--- src/rtl/i2c_scl_gen.sv ---
// i2c_scl_gen: I2C SCL generator with standard/fast mode select, run/stop
// control, slave clock-stretch detection with timeout, and single-cycle phase
// strobes for SDA drive/sample timing. The pad is SCL = scl_t ? 1'bZ : 1'b0.
//
// Ports:
//   CLK        system clock
//   RST        asynchronous reset, active-high
//   en         run request; 0 lets the current period finish and parks SCL high
//   mode       0 = standard, 1 = fast; sampled only when leaving IDLE
//   scl_i      SCL pad input (asynchronous, synchronised internally)
//   scl_t      pad tristate: 1 = release, 0 = drive low (registered)
//   busy       state is not IDLE
//   tick_fall  strobe on the cycle scl_t goes low
//   tick_lmid  strobe at mid-low (SDA change point)
//   tick_rise  strobe when synchronised SCL is first seen high
//   tick_hmid  strobe at mid-high (SDA sample point)
//   stretch    SCL released but still held low by a slave beyond SYNC cycles
//   timeout    sticky: stretch lasted TO_CYCLES; cleared while en = 0
module i2c_scl_gen #(
  parameter int unsigned HALF_FAST = 195,
  parameter int unsigned HALF_STD  = 781,
  parameter int unsigned CNT_W     = 11,
  parameter int unsigned SYNC      = 2,
  parameter int unsigned TO_CYCLES = 15625
) (
  input  logic CLK,
  input  logic RST,
  input  logic en,
  input  logic mode,
  input  logic scl_i,
  output logic scl_t,
  output logic busy,
  output logic tick_fall,
  output logic tick_lmid,
  output logic tick_rise,
  output logic tick_hmid,
  output logic stretch,
  output logic timeout
);

  localparam int unsigned WAIT_W = $clog2(TO_CYCLES + 1);

  typedef enum logic [1:0] {
    IDLE      = 2'd0,
    LOW       = 2'd1,
    HIGH_WAIT = 2'd2,
    HIGH      = 2'd3
  } state_t;

  state_t            state;
  logic [CNT_W-1:0]  cnt;
  logic [CNT_W-1:0]  half;
  logic [CNT_W-1:0]  mid;
  logic [CNT_W-1:0]  cnt_inc;
  logic              cnt_last;
  logic [WAIT_W-1:0] wcnt;
  logic [SYNC-1:0]   sync_q;
  logic              scl_s;

  always_comb begin
    mid      = half >> 1;
    cnt_inc  = cnt + CNT_W'(1);
    cnt_last = (cnt == half - CNT_W'(1));
    scl_s    = sync_q[SYNC-1];
  end

  always_ff @(posedge CLK or posedge RST) begin
    if (RST) begin
      sync_q <= '1;
    end else begin
      sync_q <= {sync_q[SYNC-2:0], scl_i};
    end
  end

  always_comb begin
    busy      = (state != IDLE);
    tick_rise = (state == HIGH_WAIT) && scl_s;
    stretch   = (state == HIGH_WAIT) && (wcnt >= WAIT_W'(SYNC)) && !scl_s;
  end

  always_ff @(posedge CLK or posedge RST) begin
    if (RST) begin
      state     <= IDLE;
      scl_t     <= 1'b1;
      cnt       <= '0;
      wcnt      <= '0;
      half      <= CNT_W'(HALF_STD);
      tick_fall <= 1'b0;
      tick_lmid <= 1'b0;
      tick_hmid <= 1'b0;
      timeout   <= 1'b0;
    end else begin
      tick_fall <= 1'b0;
      tick_lmid <= 1'b0;
      tick_hmid <= 1'b0;
      case (state)
        IDLE: begin
          scl_t <= 1'b1;
          if (!en) begin
            timeout <= 1'b0;
          end else if (!timeout) begin
            half      <= mode ? CNT_W'(HALF_FAST) : CNT_W'(HALF_STD);
            cnt       <= '0;
            state     <= LOW;
            scl_t     <= 1'b0;
            tick_fall <= 1'b1;
          end
        end
        LOW: begin
          if (cnt_last) begin
            state <= HIGH_WAIT;
            scl_t <= 1'b1;
            cnt   <= '0;
            wcnt  <= '0;
          end else begin
            cnt       <= cnt_inc;
            tick_lmid <= (cnt_inc == mid);
          end
        end
        HIGH_WAIT: begin
          if (scl_s) begin
            // Counter restarts at the number of cycles since the pad actually
            // rose (SYNC flops plus this detection cycle), so the high phase
            // measured at the pad is exactly half.
            state <= HIGH;
            cnt   <= CNT_W'(SYNC + 1);
          end else if (wcnt == WAIT_W'(TO_CYCLES - 1)) begin
            timeout <= 1'b1;
            state   <= IDLE;
          end else begin
            wcnt <= wcnt + WAIT_W'(1);
          end
        end
        HIGH: begin
          if (cnt_last) begin
            if (en) begin
              state     <= LOW;
              scl_t     <= 1'b0;
              tick_fall <= 1'b1;
              cnt       <= '0;
            end else begin
              state <= IDLE;
            end
          end else begin
            cnt       <= cnt_inc;
            tick_hmid <= (cnt_inc == mid);
          end
        end
        default: state <= IDLE;
      endcase
    end
  end

endmodule

--- config.mk ---
export PLATFORM = ihp-sg13g2
export DESIGN_NAME = i2c_scl_gen
export DESIGN_NICKNAME = d
export VERILOG_FILES = /design/src/rtl/i2c_scl_gen.sv
export SDC_FILE = /design/constraint.sdc
export NUM_CORES = 1
export LEC_CHECK = 0
export BUFFER_PORTS_ARGS = -buffer_cell sg13g2_buf_2
export CORE_UTILIZATION = 35
export DETAILED_ROUTE_END_ITERATION = 10
export PLACE_DENSITY = 0.62
export SYNTH_ARGS = -nofsm -noshare
export SYNTH_HDL_FRONTEND = slang
export SYNTH_SLANG_ARGS = --single-unit
--- constraint.sdc ---
create_clock -name CLK -period 3.65 [get_ports CLK]
set_clock_uncertainty 0.15 [all_clocks]
set_input_delay 0.1825 -clock CLK [delete_from_list [all_inputs] [get_ports CLK]]
set_output_delay 0.1825 -clock CLK [all_outputs]
set_load 0.02 [all_outputs]
==> results of run 1 <==
-- cells in the mapped netlist, types with 5 or more instances --
| master | n |
|---|---|
| nor3_1 | 12 |
| dfrbpq_1 | 36 |
| and3_1 | 5 |
| a21oi_1 | 8 |
| xor2_1 | 11 |
| nand4_1 | 13 |
| nor2_1 | 28 |
| o21ai_1 | 17 |
| inv_1 | 18 |
| and2_1 | 5 |
| nand3_1 | 15 |
| a22oi_1 | 6 |
| nand2_1 | 22 |
-- layout make-up --
class | count | area [um^2] | share of cell area
clock buffers | 9 | 131 | 0.0323
clock inverters | 4 | 21.8 | 0.00538
inverters | 18 | 98.0 | 0.0242
multi-input cells | 180 | 1790 | 0.444
flip-flops and latches | 36 | 1760 | 0.436
repair buffers | 27 | 236 | 0.0583
-- worst min path at each step --
| stage | start | endpoint |
|---|---|---|
| final | en | tick_fall |
| after global routing | en | tick_fall |
| after CTS | en | tick_fall |
| after detailed placement | sync_q[0] | sync_q[1] |
| after global placement | sync_q[0] | sync_q[1] |
| after floorplan | sync_q[0] | sync_q[1] |
-- cell families after synthesis --
group	Yosys count	synth area share
compound gates	34	0.0877
xor+xnor	15	0.0575
buf+inv	28	0.0599
flops	36	0.466
mux	3	0.0144
simple gates	128	0.314
-- sequential cells by signal, indices dropped and copies added (netlist names) --
register,count
state,2
cnt,11
tick_fall,1
wcnt,14
half,2
timeout,1
sync_q,2
tick_lmid,1
scl_t,1
tick_hmid,1
-- worst max-delay path: stages (launching register included) --
cell      delay (ns)
dfrbpq_1        0.21
nor2b_1         0.17
nand4_1         0.19
a221oi_1        0.40
nor2_1          0.26
o21ai_1         0.13
-- per-layer routing --
metal | global-route usage | vias up | part of all wire
Metal5 | 0 | - | 0
Metal4 | 0 | 0 | 0.012
Metal3 | 0.0802 | 25 | 0.46
Metal2 | 0.131 | 817 | 0.53
Metal1 | - | 934 | -
-- power by group through the flow --
stage          clock [mW]  sequential [mW]  combinational, mW
2_1_floorplan           0            0.531            0.00451
3_3_place_gp            0            0.531            0.00927
3_5_place_dp            0            0.531            0.00934
4_1_cts             0.197            0.525             0.0107
5_1_grt             0.217            0.524             0.0118
6_report            0.192            0.525             0.0103
==> impl_metrics.csv, run 1 <==
group,metric,value,unit
die,ios,13,
placed_design,dpl.cell_count,259,
power,p_leak,422,nW
clocking,cts_resized,0,
clocking,h-tree-depth,3,
logic_synthesis,synth_area_per_cell,15.5,um^2
cells_and_area,fin_util,0.382,
logic_synthesis,yosys.area.top_type,"dfrbpq_1",
placed_design,pre_cts_ws,2.06,ns
clocking,clk_pin_slew,0.04,ns
worst_setup_path,r2r-start,"half[8]",
global_routing,antenna_found_initial,0,
placed_design,dp_hpwl,4880,um
global_routing,grt_pass1_vias,1856,
drt,drtPass1Iterations,4,
die,initial_core_util,0.358,
logic_synthesis,synth_cell_types,31,
timing,drv_fanout,0,
timing,finalSetupViolCount,0,
worst_setup_path,critPathArrivalTime,1.59,ns
global_routing,grt_pass1_wl,11100,um
logic_synthesis,syn_nets,249,
timing,slew_headroom,0.835,
global_routing,grt_overflow,0,
cells_and_area,antenna-diode-count,0,
power,p_total,0.728,mW
timing,fmax,0.610,GHz
die,die_w,139,um
worst_setup_path,crit_path_start,"half[8]",
power,comb_power_share,0.014,
power,seqPwrFrac,0.722,
logic_synthesis,yosysWarnings,1,
timing,tightest_slew,0.415,ns
timing,slew_viol_final,0,
worst_setup_path,worst_ep_required_time,3.60,ns
die,die_h,139,um
power,internal_power,0.622,mW
worst_setup_path,path_max_fanout,7,
logic_synthesis,synth_flop_cell,"dfrbpq_1",
power,swShare,0.145,
clocking,postCtsHoldBufs,2,
drt,via_per_inst,6.48,
drt,drtAntennaViolNets,0,
cells_and_area,area_delta_synth_final,6.86,%
global_routing,grt_max_degree,9,
clocking,clockBufferDepth,2,
drt,metal2_length,3450,um
cells_and_area,final_area,4040,um^2
drt,wirelength,6550,um
worst_setup_path,endpoint_kind,"register",
drt,drc,0,
timing,setup_slack,2.01,ns
worst_setup_path,rrSetupSlack,2.01,ns
power,power_frac_clock,0.264,
cells_and_area,drive_gt1_frac,0.0912,
logic_synthesis,netlist.area_leader.share,0.466,
clocking,clkLatencyLatePin,0.23,ns
worst_setup_path,r2r_end,"cnt[2]",
logic_synthesis,ys_ff_latch,36,
timing,period_share,0.449,
die,num_rows,27,
drt,wl_metal4,81,um
power,vdd_ir_drop_max,0.00107,V
cells_and_area,final_cell_mix,"dfrbpq_1 (36), nor2_1 (28), inv_1 (22), nand2_1 (22), o21ai_1 (17)",
timing,holdWs,0.00982,ns
clocking,numCtsBuffers,9,
job,cap_violations,0,
worst_setup_path,endpoint,"cnt[2]",
drt,drt-wirelength-per-cell,23.9,um
global_routing,track_usage,0.0513,
cells_and_area,final_cells,274,
die,core_area,10600,um^2
placed_design,io_buffers,12,
worst_setup_path,cp-start-kind,"register",
worst_setup_path,crit_type,"reg2reg",
die,die_area,19300,um^2
clocking,cts-root-buf,"buf_4",
cells_and_area,layout_commonest_cell,"dfrbpq_1",
clocking,cts_setup_buffers,0,
cells_and_area,nets,277,
timing,hold_violations,0,
die,taps,0,
drt,drt_iter0_markers,145,
logic_synthesis,netlist_top_cells_area,"dfrbpq_1 (47%), nor2_1 (5.4%), nand2_1 (4.2%), xor2_1 (4.2%), o21ai_1 (4.1%)",
run_status,status,"finished, final reports clean",
placed_design,dpl_cell_area,3860,um^2
clocking,cts.sinks,36,
worst_setup_path,rr_worst_depth,5,
cells_and_area,fill_cells,677,
clocking,cts_tree,"built",
power,powerDensity,180,nW/um^2
timing,rsz0062_at_grt,"false",
drt,vias,1776,
timing,fin_tns_setup,0,ns
logic_synthesis,synthesis.area,3780,um^2
hold_path,hold_class,"in2reg",
drt,dr_wl_metal3,3020,um
power,power_switching,0.106,mW
logic_synthesis,synth-seq-area-share,0.466,
hold_path,whs_path_depth,2,
timing,final.min_clock_period,1.64,ns
logic_synthesis,synthCells,244,
placed_design,place_congestion,0.482,
No activity file was read; power rests on OpenSTA's default activity.
==> inputs of run 2 (changes only) <==
--- a/config.mk
+++ b/config.mk
@@ -8,7 +8,7 @@
 export BUFFER_PORTS_ARGS = -buffer_cell sg13g2_buf_2
 export CORE_UTILIZATION = 35
 export DETAILED_ROUTE_END_ITERATION = 10
-export PLACE_DENSITY = 0.62
+export PLACE_DENSITY = 0.64
 export SYNTH_ARGS = -nofsm -noshare
 export SYNTH_HDL_FRONTEND = slang
 export SYNTH_SLANG_ARGS = --single-unit
==> constraint.sdc (replaced) <==
create_clock -name CLK -period 1.3 [get_ports CLK]
set_clock_uncertainty 0.15 [all_clocks]
set_input_delay 0.065 -clock CLK [delete_from_list [all_inputs] [get_ports CLK]]
set_output_delay 0.065 -clock CLK [all_outputs]
set_load 0.02 [all_outputs]
==> run 2 against run 1 <==
Net effect: clock-buffer cell count unchanged; maximum frequency is 20% higher; the run now ends with setup timing unresolved; register-to-register slack lost 2.1 ns; critical path type unchanged; final area rose by 17%; final cell count up 21%; sequential share of layout area is 6.2 points lower; wire length grew 19%; sequential cell count stayed put; combinational power rose to 3.9 times the previous value.
==> impl_metrics.csv, run 2 (synthesis gave the netlist of run 1 again) <==
group,metric,value,unit
run_status,status,"finished with violations",
run_status,violations,"setup timing",
job,cap_violations,0,
clocking,h-tree-depth,3,
clocking,cts-root-buf,"buf_4",
cells_and_area,area_delta_synth_final,24.9,%
worst_setup_path,endpoint_kind,"register",
power,p_total,2.05,mW
drt,wirelength,7780,um
drt,wl_metal4,419,um
die,die_h,139,um
worst_setup_path,path_max_fanout,6,
die,num_rows,27,
worst_setup_path,crit_path_top_delay_cell,"dfrbpq_2",
die,die_w,139,um
drt,drtAntennaViolNets,0,
cells_and_area,regMostFlops,"wcnt",
timing,finalSetupViolCount,26,
timing,period_share,1.05,
die,taps,0,
timing,tightest_slew,0.203,ns
clocking,cts.sinks,36,
cells_and_area,final_cell_mix,"buf_1 (46), dfrbpq_1 (33), buf_2 (28)",
timing,final.min_clock_period,1.37,ns
timing,slew_viol_final,0,
worst_setup_path,slowest_delay,0.20,ns
timing,slew_headroom,0.919,
die,initial_core_util,0.358,
timing,fmax,0.731,GHz
global_routing,grt_max_degree,9,
clocking,cts_tree,"built",
die,core_area,10600,um^2
worst_setup_path,path_delay_family,"simple AND/OR/NAND/NOR gates",
drt,drtPass1Iterations,4,
die,die_area,19300,um^2
worst_setup_path,cp_cell_sequence,"buf_2 > nand4_1 > nand2b_2 > buf_1 > a21o_2 > nor2_2 > buf_2 > o21ai_1",
cells_and_area,drive_gt1_frac,0.238,
clocking,clockBufferDepth,2,
drt,dr_wl_metal3,3510,um
global_routing,grt_pass1_wl,12300,um
global_routing,track_usage,0.0568,
timing,drv_fanout,0,
drt,vias,2022,
cells_and_area,top_regs,"wcnt (14), cnt (11)",
cells_and_area,largest_reg_flops,14,
timing,holdWs,0.0486,ns
cells_and_area,fill_cells,658,
power,vdd_ir_drop_max,0.00298,V
worst_setup_path,path_buf_inv,3,
global_routing,antenna_found_initial,0,
placed_design,dp_hpwl,5570,um
die,ios,13,
cells_and_area,final_area,4730,um^2
timing,setup_slack,-0.0674,ns
drt,drc,0,
cells_and_area,antenna-diode-count,0,
clocking,numCtsBuffers,9,
power,powerDensity,434,nW/um^2
clocking,clkLatencyLatePin,0.23,ns
placed_design,place_congestion,0.466,
drt,drt_iter0_markers,135,
worst_setup_path,crit_type,"reg2reg",
global_routing,grt_overflow,0,
placed_design,dpl_cell_area,4250,um^2
timing,rsz0062_at_grt,"true",
clocking,clk_pin_slew,0.04,ns
drt,drt-wirelength-per-cell,23.4,um
worst_setup_path,cp-start-kind,"register",
cells_and_area,nets,335,
power,p_leak,385,nW
hold_path,hold_class,"reg2reg",
worst_setup_path,critPathArrivalTime,1.33,ns
drt,metal2_length,3860,um
cells_and_area,fin_util,0.447,
cells_and_area,layout_commonest_cell,"buf_1",
worst_setup_path,worst_ep_required_time,1.26,ns
drt,via_per_inst,6.09,
placed_design,io_buffers,12,
global_routing,grt_pass1_vias,2067,
timing,hold_violations,0,
worst_setup_path,crit_top_cell,"buf_2",
==> run 2: final timing paths <==
| path | to | depth (start not counted) | slack (ns) | from |
|---|---|---|---|---|
| worst max-delay path | wcnt[0] | 8 | -0.07 | cnt[8] |
| worst min-delay path | sync_q[1] | 0 | 0.05 | sync_q[0] |
| worst max register to register | wcnt[0] | 8 | -0.07 | cnt[8] |
| worst min register to register | sync_q[1] | 0 | 0.05 | sync_q[0] |
| max in group asynchronous | cnt[7] | 4 | 0.67 | RST |
| min in group asynchronous | wcnt[12] | 2 | 0.06 | RST |
==> run 2: timing repair <==
action	CTS	global route
resized for setup	4	43
gates cloned	0	0
endpoints found under the setup margin	20	34
pin swaps	9	30
setup buffers	5	10
hold buffers	3	0
hold endpoints to repair	5	0
==> run 2: area by class of cell <==
class,instances,area [um^2],share of cell area
sequential,36,1770,0.374
clock inverter,4,21.8,0.00461
clock buffer,9,131,0.0276
multi-input combinational,180,1910,0.403
timing repair buffer,85,798,0.169
inverter,18,99.8,0.0211
==> run 2: layer usage <==
layer,share of wire,up-vias,GRT usage
Metal1,-,1051,-
Metal2,0.50,913,0.141
Metal3,0.45,58,0.0917
Metal4,0.054,0,0
Metal5,0,-,0
==> run 2: through the flow <==
stage	TNS, ns	std cells	setup WS (ns)
after floorplan	0	244	0.0372
after detailed placement	-0.135	303	-0.0429
final	-0.872	332	-0.0674
after global placement	-0.00117	303	-0.00117
after global routing	-3.08	332	-0.125
after CTS	-0.00521	323	-0.00396
==> run 2: power by group <==
part           internal (mW)  switching [mW]
Sequential              1.47        0.000529
Clock                  0.263           0.277
Combinational         0.0182          0.0218
Total                   1.75           0.299
==> run 2: worst register-to-register path, delay by kind of cell (launching register included) <==
family / cells / stage delay, ns
simple gates: 3 / 0.38
flops: 1 / 0.20
buf+inv: 3 / 0.28
compound gates: 2 / 0.23
